==> src/rtl/chd_ctrl_n.sv <==
// Charge/discharge sequencer: synchronised start edge -> CHARGE -> RUN -> DONE, with per-channel discharge, timeout and overrun flags.
// Start edge reaches outputs SYNC_STAGES+1 edges after i_start is first sampled high; outputs are flops or state decodes.
module chd_ctrl_n #(
    parameter int N_CH          = 4,
    parameter int SYNC_STAGES   = 2,
    parameter int CHARGE_CYCLES = 8,
    parameter int DIS_TIMEOUT   = 1000,
    parameter int CNT_W         = 16
) (
    input  logic            i_clk,
    input  logic            i_reset,
    input  logic            i_start,
    input  logic [N_CH-1:0] i_reset_ch,
    input  logic [N_CH-1:0] i_ch_en,
    output logic            o_first_charge,
    output logic [N_CH-1:0] o_discharge,
    output logic            o_startcounter,
    output logic            o_busy,
    output logic [N_CH-1:0] o_timeout,
    output logic            o_overrun
);

    typedef enum logic [1:0] {ST_IDLE, ST_CHARGE, ST_RUN, ST_DONE} state_t;

    localparam logic [CNT_W-1:0] CHG_LAST = CNT_W'(CHARGE_CYCLES - 1);
    localparam logic [CNT_W-1:0] TO_LAST  = CNT_W'(DIS_TIMEOUT - 1);
    localparam logic [CNT_W-1:0] CNT_MAX  = '1;

    state_t                       state_q, state_d;
    logic [SYNC_STAGES-1:0]       sync_q, vld_q;
    logic                         hist_q, arm_q;
    logic                         start_edge, start_acc, chg_done;
    logic [CNT_W-1:0]             chg_cnt_q, chg_cnt_d;
    logic [N_CH-1:0][CNT_W-1:0]   to_cnt_q, to_cnt_d;
    logic [N_CH-1:0]              disc_q, disc_d, tmo_q, tmo_d, to_hit;
    logic                         ovr_q, ovr_d;

    // vld_q marks which sync stages hold real samples; arm_q blocks a start edge
    // until a genuine low has been seen since reset, so a held i_start cannot restart.
    always_ff @(posedge i_clk or posedge i_reset) begin
        if (i_reset) begin
            sync_q <= '0;
            vld_q  <= '0;
            hist_q <= 1'b0;
            arm_q  <= 1'b0;
        end else begin
            sync_q <= {sync_q[SYNC_STAGES-2:0], i_start};
            vld_q  <= {vld_q[SYNC_STAGES-2:0], 1'b1};
            hist_q <= sync_q[SYNC_STAGES-1];
            if (vld_q[SYNC_STAGES-1] && !sync_q[SYNC_STAGES-1]) begin
                arm_q <= 1'b1;
            end
        end
    end

    assign start_edge = arm_q & sync_q[SYNC_STAGES-1] & ~hist_q;
    assign start_acc  = start_edge && (state_q == ST_IDLE);
    assign chg_done   = (state_q == ST_CHARGE) && (chg_cnt_q == CHG_LAST);

    always_comb begin
        disc_d    = disc_q;
        tmo_d     = tmo_q;
        ovr_d     = ovr_q;
        chg_cnt_d = chg_cnt_q;
        to_cnt_d  = to_cnt_q;
        to_hit    = '0;
        if (start_acc) begin
            disc_d    = i_ch_en;
            tmo_d     = '0;
            chg_cnt_d = '0;
        end
        if (state_q == ST_CHARGE && chg_cnt_q != CNT_MAX) begin
            chg_cnt_d = chg_cnt_q + CNT_W'(1);
        end
        if (chg_done) begin
            to_cnt_d = '0;
        end
        if (state_q == ST_RUN) begin
            for (int k = 0; k < N_CH; k++) begin
                if (disc_q[k]) begin
                    if (DIS_TIMEOUT != 0 && to_cnt_q[k] == TO_LAST) begin
                        to_hit[k] = 1'b1;
                    end
                    if (to_cnt_q[k] != CNT_MAX) begin
                        to_cnt_d[k] = to_cnt_q[k] + CNT_W'(1);
                    end
                end
            end
        end
        // A channel reset on the timeout edge wins and leaves no timeout flag.
        disc_d = disc_d & ~to_hit & ~i_reset_ch;
        tmo_d  = tmo_d | (to_hit & ~i_reset_ch);
        if (start_edge && state_q != ST_IDLE) begin
            ovr_d = 1'b1;
        end
    end

    always_ff @(posedge i_clk or posedge i_reset) begin
        if (i_reset) begin
            state_q <= ST_IDLE;
        end else begin
            state_q <= state_d;
        end
    end

    always_comb begin
        state_d = state_q;
        case (state_q)
            ST_IDLE:   if (start_edge) state_d = ST_CHARGE;
            ST_CHARGE: if (chg_done) state_d = ST_RUN;
            ST_RUN:    if (disc_d == '0) state_d = ST_DONE;
            ST_DONE:   state_d = ST_IDLE;
            default:   state_d = ST_IDLE;
        endcase
    end

    always_ff @(posedge i_clk or posedge i_reset) begin
        if (i_reset) begin
            disc_q    <= '0;
            tmo_q     <= '0;
            ovr_q     <= 1'b0;
            chg_cnt_q <= '0;
            to_cnt_q  <= '0;
        end else begin
            disc_q    <= disc_d;
            tmo_q     <= tmo_d;
            ovr_q     <= ovr_d;
            chg_cnt_q <= chg_cnt_d;
            to_cnt_q  <= to_cnt_d;
        end
    end

    always_comb begin
        o_first_charge = (state_q == ST_CHARGE);
        o_startcounter = (state_q == ST_RUN);
        o_busy         = (state_q != ST_IDLE);
        o_discharge    = disc_q;
        o_timeout      = tmo_q;
        o_overrun      = ovr_q;
    end

endmodule

==> config.mk <==
export PLATFORM = asap7
export DESIGN_NAME = chd_ctrl_n
export DESIGN_NICKNAME = d
export VERILOG_FILES = /design/src/rtl/chd_ctrl_n.sv
export SDC_FILE = /design/constraint.sdc
export NUM_CORES = 1
export LEC_CHECK = 0
export BUFFER_PORTS_ARGS = -buffer_cell BUFx2_ASAP7_75t_R
export CAP_MARGIN = 0
export CELL_PAD_IN_SITES_DETAIL_PLACEMENT = 1
export CELL_PAD_IN_SITES_GLOBAL_PLACEMENT = 1
export CORE_UTILIZATION = 35
export CORNER = BC
export CTS_CLUSTER_SIZE = 14
export DETAILED_ROUTE_END_ITERATION = 10
export PLACE_DENSITY = 0.7
export SLEW_MARGIN = 10
export SYNTH_ARGS = -nofsm -noshare
export SYNTH_HDL_FRONTEND = slang
export SYNTH_SLANG_ARGS = --single-unit
==> constraint.sdc <==
# times in ps, capacitances in fF
create_clock -name i_clk -period 265 [get_ports i_clk]
set_input_delay 39.75 -clock i_clk [delete_from_list [all_inputs] [get_ports i_clk]]
set_output_delay 39.75 -clock i_clk [all_outputs]
set_load 0.5 [all_outputs]
* After elaboration in Yosys (flattened, before gate mapping)
Cells that the tools add are included.
** Storage, ports and cells
- Bits in registers :: 97
- Output and inout bits :: 12
- Word-level logic and storage cells :: 81
** Cells by class
- Equality and inequality tests :: 16
- Add/sub/neg operators :: 5
- Reductions and logical operators :: 11
- Bitwise logic cells :: 9
- Muxes and demuxes :: 27
** Operator list (number)
- $mux W16 :: 10
- $mux W64 :: 2
- $add A16 B1 Y16 const B :: 5
- $ne A16 B16 Y1 const B :: 5
- $eq A16 B10 Y1 const B :: 4
- $eq A16 B3 Y1 const B :: 1
- $and A4 B4 Y4 :: 3
- $mux W4 :: 3
- $mux W1 :: 8
- $not A4 Y4 :: 2
- $pmux W2 S4 :: 1
- $mux W2 :: 3
- $logic_and A1 B1 Y1 :: 5
- $eq A2 B2 Y1 const B :: 2
- $logic_not A4 Y1 :: 1
- $ne A2 B1 Y1 const B :: 2
- $or A4 B4 Y4 :: 1
- $reduce_bool A2 Y1 :: 2
- $reduce_and A3 Y1 :: 1
- $and A1 B1 Y1 :: 2
- $eq A2 B1 Y1 const B :: 1
- $logic_not A2 Y1 :: 1
- $ne A2 B2 Y1 const B :: 1
- $logic_not A1 Y1 :: 1
- $not A1 Y1 :: 1

* Depth between registers and ports, before layout
Gate-level depths: netlist of run 1.
- Depth after elaboration :: 10
- Gate-level depth with buffers :: 9

* Least setup slack after synthesis of run 1
No wires, ideal clock.
- Path kind :: reg2reg
- Start :: reg to_cnt_q[33] (netlist bit)
- End :: reg to_cnt_q[41] (netlist bit)
- Setup slack :: 15.8 ps
- Setup time :: 14.6 ps
- Data required time :: 250.4 ps
- Stages on the path, launching flop included :: 7
- Arrival :: 234.6 ps
- Cell sequence :: DFFASRHQNx1 OR5x1 OR5x1 AO21x2 OR4x1 XOR2x2 AND2x4
** RTL lines
- from (decl) :: line 34 : logic [N_CH-1:0][CNT_W-1:0] to_cnt_q, to_cnt_d;
- from (signal assigned) :: line 129 : to_cnt_q <= to_cnt_d;

* Worst setup path in the final report of run 1
- Start :: reg state_q[0]
- End :: out o_first_charge
** On the way
- Word-level cells in the longest chain between the ends :: 1
** Ends and longest elaborated chain
- from (decl) :: line 29 : state_t state_q, state_d;
- from (signal assigned) :: line 102 : state_q <= state_d;
- $eq A2 B1 Y1 :: line 134 : o_first_charge = (state_q == ST_CHARGE);
- to (decl) :: line 15 : output logic o_first_charge,
No other way between the ends.

==> impl_metrics.toml, run 1 <==
[run_status]
status = "finished, final reports clean"

[route]
wire_per_inst_um = 2.03
wl_m3_um = 842
via_count = 5599
dr_wl_m4_um = 90
drc = 0
ant_nets = 0
firstDrtPassIters = 3
viasPerCell = 6.99
drt-m2-wl_um = 670
wl_um = 1630
first_iter_violations = 171

[die]
die_area_um2 = 289
core-area_um2 = 222
num_io_pins = 23
dieHeight_um = 17.0
start_util_pct = 35.5
row_count = 55
chipWidth_um = 17.0

[yosys]
ys_seq_area_share_pct = 46.7
synthTopCellsByCount = "DFFASRHQNx1, INVx1, AO21x1, OAI21x1, OR3x1"
synth_area_leaders = "DFFASRHQNx1, OAI21x1, AO21x1, OR3x1, OA21x2"
yosys.area.top_type = "DFFASRHQNx1"
async_reset_ff_share_pct = 100
ys_warn_count = 1
synth_cell_types = 38
syn_area_um2 = 78.8
postSynthCellCount = 548
yosysMostFrequentCell = "DFFASRHQNx1"
synthFlopType = "DFFASRHQNx1"
syn_avg_cell_area_um2 = 0.144
yosysTopAreaCellShare_pct = 46.7
synth_seq_cells = 97

[timing]
fin_crit_sh_pct = 95.2
max_freq_mhz = 3960
period_minus_slack_ps = 252
slew_violations = 0
fin_skew_ps = 4.77
fin_setup_tns_ps = 0
rsz0062_at_grt = "false"
worst_slew_pin_slew_ps = 116
slew_headroom_pct = 63.9
hold_viol = 0
setup_viol = 0

[pwr]
peakVddDrop_mv = 3.13
p_clk_share_pct = 29.2
seq_power_share_pct = 35.7
power.internal_mw = 0.659
pwr-share-comb_pct = 35.2
report.power.total_mw = 1.13
power_per_cell_area_nw_per_um2 = 12500
swShare_pct = 41.7
p_leak_nw = 44.0
p_switching_mw = 0.471

[setup_path]
worst_setup_path_end_kind = "output pin"
required_ps = 225
slowest_stage = "DFFASRHQNx1"
worstPathCellList = "INVx2 -> NAND2x2 -> INVx1 -> BUFx3 -> BUFx2"
crit_arrival_ps = 213
worst_setup_path_start_kind = "flop"
cp_max_fo = 10
cpPeakStageDelay_ps = 59
crit_type = "reg -> out"
ff2ff_path_depth = 6

[clock_tree]
clock_path_buffers = 2
clkSinkCount = 97
root_buffer = "BUFx4"
cts_setup_buffers = 0
cts_max_level = 3
cts_made_buffers = 9
clk-insertion-delay-late_ps = 51
cts_tree = "done"
clkSlewWorstSetupHoldPaths_ps = 23

[layout]
n_antenna_cell = 0
nNetsFinal = 697
syn_to_final_growth_pct = 14.8
layout.cells.non_filler = 801
drive_gt1_share_pct = 23.2
n_fill_cell = 1382

[placement]
dp.cells = 781
io_buffers = 22
gp_congestion = 0.563
hpwl_um = 1230

[min_path]
hold_depth = 3
hold_class = "in -> reg"

[grt]
track_usage_pct = 7.06
grt_pass1_vias = 5388
grt_max_degree = 63
grt_pass1_wl_um = 2650
overflow = 0

[job]
max_cap_violations = 0
## worst max-delay path, delay by kind of cell, from the launching register on
| kind | cells | cell delay (ps) |
|---|---|---|
| buffers and inverters | 4 | 82 |
| DFF | 1 | 59 |
| and+or+nand+nor | 1 | 20 |
## cells in the final DEF (no fill, tap or decap), types with 3 or more instances in the layout
cell	instances
OR2x2	21
XOR2x2	5
AO32x1	5
OR3x1	39
BUFx2	26
AND4x1	17
BUFx4	9
OA211x2	5
OR5x1	12
INVx1	59
AND2x2	19
OR4x1	21
AND3x1	22
TIEHIx1	98
NAND3x1	4
AOI21x1	6
OAI21x1	48
AO21x1	50
NOR2x1	14
OA21x2	28
NAND2x1	26
XNOR2x2	3
DFFASRHQNx1	97
BUFx3	22
AND5x1	5
## final cells by class
class	count	area, um2	area share (%)
multi-input cells	369	37.6	41.6
flip-flops and latches	97	36.8	40.7
tie cells	98	4.29	4.74
repair buffers	50	4.11	4.55
well taps	110	3.21	3.55
inverters	61	2.70	2.98
clock buffers	11	1.27	1.40
clock inverters	5	0.452	0.500
## registers in the layout, summed over array words and instances, names as in the netlist
signal / cells
vld_q: 2
arm_q: 1
chg_cnt_q: 16
o_overrun: 1
hist_q: 1
o_discharge: 4
to_cnt_q: 64
sync_q: 2
state_q: 2
o_timeout: 4
## through the flow
stage	hold slack, ps	area (um2)	util (%)	worst slack (ps)
floorplan	29.8	83.0	-	15.8
global placement	31.0	88.4	39.8	28.0
detailed placement	31.6	88.4	39.8	20.0
CTS	1.90	90.4	40.7	9.97
global route	1.14	90.4	40.7	1.02
finish	3.71	90.4	40.7	12.7
## final timing paths
path / start / endpoint / slack, ps
max: state_q[0]$_DFFE_PP0P_ / o_first_charge / 13
min: i_ch_en[3] / o_discharge[3]$_DFF_PP0_ / 4
max reg2reg: chg_cnt_q[1]$_DFFE_PP0P_ / chg_cnt_q[5]$_DFFE_PP0P_ / 16
min reg2reg: vld_q[0]$_DFF_PP0_ / vld_q[1]$_DFF_PP0_ / 31
max in group asynchronous: i_reset / to_cnt_q[45]$_DFF_PP0_ / 183
min in group asynchronous: i_reset / chg_cnt_q[3]$_DFFE_PP0P_ / 6
## kinds of logic after synthesis
group                  Yosys count  synth area share, %
AO/OA/AOI/OAI                  149                 20.1
flip-flops                      97                 46.7
AND/OR/NAND/NOR                210                 25.5
XOR/XNOR                        10                 2.07
other                            1               0.0555
buffers and inverters           81                 5.59
## power groups by stage
stage               Sequential [mW]  Combinational [mW]  Clock [mW]
floorplan                     0.408               0.329           0
global placement              0.411               0.387           0
detailed placement            0.413               0.395           0
CTS                           0.403               0.399       0.337
global route                  0.406               0.419       0.350
finish                        0.403               0.397       0.330
## repair_timing
action | CTS | global route
gates resized for setup | 2 | 0
endpoints found under the hold margin | 13 | 0
hold buffers | 4 | 0
setup endpoints to repair | 1 | 0
## per-layer routing
| layer | track usage, % | part of all wire (%) |
|---|---|---|
| M7 | 0 | 0 |
| M5 | 1.67 | 1.7 |
| M2 | 16.6 | 41 |
| M3 | 14.8 | 52 |
| M6 | 0 | 0 |
| M4 | 1.37 | 5.5 |
(Power assumes the default switching activity.)
==> run 2: changes to the inputs <==
--- a/config.mk
+++ b/config.mk
@@ -9,11 +9,11 @@
 export CAP_MARGIN = 0
 export CELL_PAD_IN_SITES_DETAIL_PLACEMENT = 1
 export CELL_PAD_IN_SITES_GLOBAL_PLACEMENT = 1
-export CORE_UTILIZATION = 35
+export CORE_UTILIZATION = 45
 export CORNER = BC
 export CTS_CLUSTER_SIZE = 14
 export DETAILED_ROUTE_END_ITERATION = 10
-export PLACE_DENSITY = 0.7
+export PLACE_DENSITY = 0.83
 export SLEW_MARGIN = 10
 export SYNTH_ARGS = -nofsm -noshare
 export SYNTH_HDL_FRONTEND = slang
==> run 2 against run 1 <==
  * Sequential power down 1%
  * Sequential share of layout area up 0.26 points
  * Non-clock buffer count down 1
  * Critical endpoint is now to_cnt_q[46]$_DFF_PP0_
  * Via count up 2.5%
==> impl_metrics.toml, run 2 (synthesis results as in run 1) <==
[pwr]
p_leak_nw = 43.7
power.internal_mw = 0.666
seq_power_share_pct = 35.2
power_per_cell_area_nw_per_um2 = 12600
report.power.total_mw = 1.13
swShare_pct = 41.0
peakVddDrop_mv = 4.10
p_clk_share_pct = 28.3
p_switching_mw = 0.463
pwr-share-comb_pct = 36.5

[timing]
setup_viol = 0
fin_setup_tns_ps = 0
hold_viol = 0
fin_skew_ps = 3.93
max_freq_mhz = 4070
worst_slew_pin_slew_ps = 86.9
fin_crit_sh_pct = 92.6
worst_slack_ps = 19.6
period_minus_slack_ps = 245
whs_ps = 5.36
slew_headroom_pct = 72.8
slew_violations = 0
rsz0062_at_grt = "false"

[route]
wire_per_inst_um = 2.10
viasPerCell = 7.31
first_iter_violations = 162
drt-m2-wl_um = 591
via_count = 5740
drc = 0
firstDrtPassIters = 3
dr_wl_m4_um = 119
ant_nets = 0
wl_m3_um = 893
wl_um = 1650

[die]
num_io_pins = 23
dieHeight_um = 15.2
row_count = 48
start_util_pct = 46.1
die_area_um2 = 232
chipWidth_um = 15.2
core-area_um2 = 171

[layout]
final_area_um2 = 89.9
n_antenna_cell = 0
final_cell_mix = "TIEHIx1, DFFASRHQNx1, INVx1, AO21x1, OAI21x1"
drive_gt1_share_pct = 22.8
layout_commonest_cell = "TIEHIx1"
reg_top3 = "to_cnt_q (64), chg_cnt_q (16)"
nNetsFinal = 696
largest_reg_flops = 64
utilization_pct = 52.6
syn_to_final_growth_pct = 14.0
layout.cells.non_filler = 785
top_register = "to_cnt_q"

[placement]
io_buffers = 22
gp_congestion = 0.569
place_area_um2 = 87.9
place_ws_ps = 24.6
hpwl_um = 1210
dp.cells = 766

[grt]
track_usage_pct = 8.99
grt_max_degree = 52
overflow = 0
grt_pass1_vias = 5581
grt_pass1_wl_um = 2700

[clock_tree]
cts_made_buffers = 9
cts_setup_buffers = 0
clock_path_buffers = 2
clkSlewWorstSetupHoldPaths_ps = 21
root_buffer = "BUFx4"
cts_max_level = 3
clk-insertion-delay-late_ps = 50
clkSinkCount = 97
cts_tree = "done"

[job]
max_cap_violations = 0

[setup_path]
rr_endpoint = "to_cnt_q[46]$_DFF_PP0_"
crit_type = "reg -> reg"
rrSetupSlack_ps = 20
crit_arrival_ps = 282
worst_setup_path_end_kind = "flop"
ff2ff_path_depth = 6
required_ps = 301
cp_max_fo = 6
worst_setup_path_start_kind = "flop"
r2r_start = "to_cnt_q[38]$_DFF_PP0_"

[min_path]
hold_depth = 3
hold_class = "in -> reg"
worstHoldStart = "i_ch_en[2]"
min_to = "o_discharge[2]$_DFF_PP0_"

[run_status]
status = "finished, final reports clean"
run 2: cell count changes in the layout (fill, tap and decap cells not counted), sizes merged:
cell,previous run,this run
BUF,61,60
INV,66,65
run 2: final cells by class:
cell class | count | area (um2)
well taps | 96 | 2.80
flip-flops and latches | 97 | 36.8
multi-input cells | 369 | 37.6
fillers | 1192 | 80.9
inverters | 61 | 2.68
repair buffers | 49 | 4.02
clock buffers | 11 | 1.33
tie cells | 98 | 4.29
clock inverters | 4 | 0.321
run 2: critical path: stages, from the launching register on:
cell	delay (ps)
DFFASRHQNx1	58
OR5x1	47
OR3x1	35
OR2x2	26
OR4x1	28
XOR2x2	25
AND2x2	14
run 2: worst max path at each step:
stage | cells past startpoint | startpoint | end | slack [ps]
floorplan | 6 | to_cnt_q[33]$_DFF_PP0_ | to_cnt_q[41]$_DFF_PP0_ | 16
global placement | 6 | to_cnt_q[38]$_DFF_PP0_ | to_cnt_q[46]$_DFF_PP0_ | 27
detailed placement | 6 | to_cnt_q[36]$_DFF_PP0_ | to_cnt_q[41]$_DFF_PP0_ | 25
CTS | 5 | state_q[1]$_DFFE_PP0P_ | o_first_charge | 9
global route | 5 | state_q[1]$_DFFE_PP0P_ | o_first_charge | 11
finish | 6 | to_cnt_q[38]$_DFF_PP0_ | to_cnt_q[46]$_DFF_PP0_ | 20
run 2: power groups by stage:
stage | clock network (mW) | registers (mW) | logic [mW]
5_1_grt | 0.340 | 0.400 | 0.433
3_5_place_dp | 0 | 0.408 | 0.407
2_1_floorplan | 0 | 0.408 | 0.329
6_report | 0.319 | 0.398 | 0.412
3_3_place_gp | 0 | 0.407 | 0.400
4_1_cts | 0.325 | 0.397 | 0.410
run 2: what timing repair did:
item | 4_1_cts | 5_1_grt
endpoints found under the setup margin | 0 | 1
hold endpoints to repair | 3 | 0
gates resized for setup | 0 | 1
hold buffers | 4 | 0
run 2: routing by layer:
metal  vias to the layer above  GRT usage, %  share of wire [%]
M4                          32          1.84                7.2
M7                           -             0                  0
M1                        2108             -                  -
M5                           0          2.48                2.4
M6                           0             0                  0
M2                        3329          19.6                 36
M3                         271          19.7                 54
==> run 3: changes to the inputs <==
--- a/config.mk
+++ b/config.mk
@@ -9,12 +9,14 @@
 export CAP_MARGIN = 0
 export CELL_PAD_IN_SITES_DETAIL_PLACEMENT = 1
 export CELL_PAD_IN_SITES_GLOBAL_PLACEMENT = 1
-export CORE_UTILIZATION = 45
+export CORE_UTILIZATION = 40
 export CORNER = BC
 export CTS_CLUSTER_SIZE = 14
 export DETAILED_ROUTE_END_ITERATION = 10
-export PLACE_DENSITY = 0.83
+export PLACE_DENSITY = 0.76
+export SETUP_SLACK_MARGIN = 40.0
 export SLEW_MARGIN = 10
 export SYNTH_ARGS = -nofsm -noshare
 export SYNTH_HDL_FRONTEND = slang
 export SYNTH_SLANG_ARGS = --single-unit
+export TNS_END_PERCENT = 20
==> run 3 against run 2 <==
  * Count of clock-buffer cells in the layout is 4 higher
  * Clock skew is 0.47 ps lower
  * Critical path depth is 1 higher
  * Clock power is 9.7% higher
  * Utilization is 3.8 points lower
  * Non-clock buffer count is 41 higher
  * Total power is 7.6% higher
  * Flip-flop and latch count stayed put
  * Final cell count is 6.1% higher
  * Critical path type unchanged
  * Largest cell class unchanged
==> impl_metrics.toml, run 3 (synthesis results as in run 1) <==
[pwr]
peakVddDrop_mv = 4.10
pwr-share-comb_pct = 38.9
swShare_pct = 38.8
seq_power_share_pct = 32.3
power_per_cell_area_nw_per_um2 = 12900
p_clk_share_pct = 28.8
report.power.total_mw = 1.21
power.internal_mw = 0.743
p_leak_nw = 50.0
p_switching_mw = 0.471

[clock_tree]
root_buffer = "BUFx4"
clkSinkCount = 97
clk-insertion-delay-late_ps = 49
clock_path_buffers = 2
cts_tree = "done"
cts_made_buffers = 9
clkSlewWorstSetupHoldPaths_ps = 21
cts_max_level = 3

[layout]
layout_commonest_cell = "TIEHIx1"
top_register = "to_cnt_q"
final_cell_mix = "TIEHIx1, DFFASRHQNx1, BUFx3, INVx1, AO21x1"
syn_to_final_growth_pct = 19.4
final_area_um2 = 94.1
reg_top3 = "to_cnt_q (64), chg_cnt_q (16)"
layout.cells.non_filler = 833
drive_gt1_share_pct = 28.2
largest_reg_flops = 64
n_antenna_cell = 0
nNetsFinal = 737
utilization_pct = 48.9

[timing]
rsz0062_at_grt = "true"
setup_viol = 0
worst_slew_pin_slew_ps = 148
fin_setup_tns_ps = 0
max_freq_mhz = 4360
fin_skew_ps = 3.46
hold_viol = 0
slew_headroom_pct = 53.7
fin_crit_sh_pct = 86.5
period_minus_slack_ps = 229
slew_violations = 0

[die]
core-area_um2 = 193
start_util_pct = 40.9
die_area_um2 = 257
num_io_pins = 23
row_count = 51
chipWidth_um = 16.0
dieHeight_um = 16.0

[setup_path]
worst_setup_path_end_kind = "flop"
cpPeakStageDelay_ps = 51
worst_setup_path_start_kind = "flop"
crit_type = "reg -> reg"
rr_endpoint = "state_q[0]$_DFFE_PP0P_"
slowest_stage = "AND5x1"
required_ps = 300
cp_max_fo = 6
ff2ff_path_depth = 7
worstPathCellList = "INVx1 -> AND5x1 -> BUFx3 -> OR3x1 -> AOI21x1 -> OR5x1 -> NAND2x1"
rrSetupSlack_ps = 36
r2r_start = "arm_q$_DFFE_PP0P_"
crit_arrival_ps = 264

[min_path]
hold_depth = 3
hold_class = "in -> reg"
worstHoldStart = "i_ch_en[2]"
min_to = "o_discharge[2]$_DFF_PP0_"

[placement]
hpwl_um = 1200
gp_congestion = 0.554
io_buffers = 22
dp.cells = 772
place_area_um2 = 88.1

[grt]
overflow = 0
grt_max_degree = 80
grt_pass1_wl_um = 2690
grt_pass1_vias = 5439
track_usage_pct = 7.92

[route]
firstDrtPassIters = 4
first_iter_violations = 183
via_count = 5812
viasPerCell = 6.98
wire_per_inst_um = 2.00
ant_nets = 0
wl_um = 1670
drc = 0

[run_status]
status = "finished, final reports clean"

[job]
max_cap_violations = 0
run 3: critical path: cells and delay by family, from the launching register on:
family | cells | cell delay [ps]
and+or+nand+nor | 4 | 114
DFF | 1 | 49
buffers and inverters | 2 | 41
AOI/OAI and AO/OA | 1 | 10
run 3: power groups by stage:
stage	Sequential, mW	Clock (mW)	Combinational, mW
after floorplan	0.408	0	0.329
after global placement	0.411	0	0.391
after detailed placement	0.413	0	0.399
after CTS	0.394	0.354	0.440
after global routing	0.395	0.370	0.495
final	0.393	0.350	0.472
run 3: metrics by stage:
step	worst slack (ps)	hold WS [ps]
2_1_floorplan	23.5	29.8
3_3_place_gp	28.0	31.0
3_5_place_dp	22.7	31.3
4_1_cts	31.8	4.57
5_1_grt	29.7	3.50
6_report	35.9	5.86
run 3: timing repair:
item,4_1_cts,5_1_grt
resized for setup,5,4
setup buffers,17,24
setup endpoints to repair,56,47
pin swaps,6,11
endpoints found under the hold margin,7,0
hold buffers,4,0
run 3: layout make-up:
type | instances | area (um2)
tie cells | 98 | 4.29
fillers | 1270 | 98.5
flip-flops and latches | 97 | 36.8
repair buffers | 90 | 7.70
multi-input cells | 369 | 37.8
well taps | 102 | 2.97
clock buffers | 15 | 1.82
clock inverters | 1 | 0.0729
inverters | 61 | 2.71
run 3: layer usage:
metal | GRT usage, % | wire length [um] | up-vias
M1 | - | - | 2191
M2 | 17.8 | 652 | 3386
M3 | 17.1 | 907 | 205
M4 | 1.26 | 76 | 30
M5 | 2.28 | 34 | 0
M6 | 0 | 0 | 0
M7 | 0 | 0 | -
run 3: worst max path at each step:
stage,from,to,slack (ps)
2_1_floorplan,to_cnt_q[33]$_DFF_PP0_,to_cnt_q[41]$_DFF_PP0_,23
3_3_place_gp,to_cnt_q[34]$_DFF_PP0_,to_cnt_q[41]$_DFF_PP0_,28
3_5_place_dp,to_cnt_q[38]$_DFF_PP0_,to_cnt_q[46]$_DFF_PP0_,23
4_1_cts,state_q[1]$_DFFE_PP0P_,o_first_charge,32
5_1_grt,to_cnt_q[2]$_DFF_PP0_,to_cnt_q[9]$_DFF_PP0_,30
6_report,arm_q$_DFFE_PP0P_,state_q[0]$_DFFE_PP0P_,36
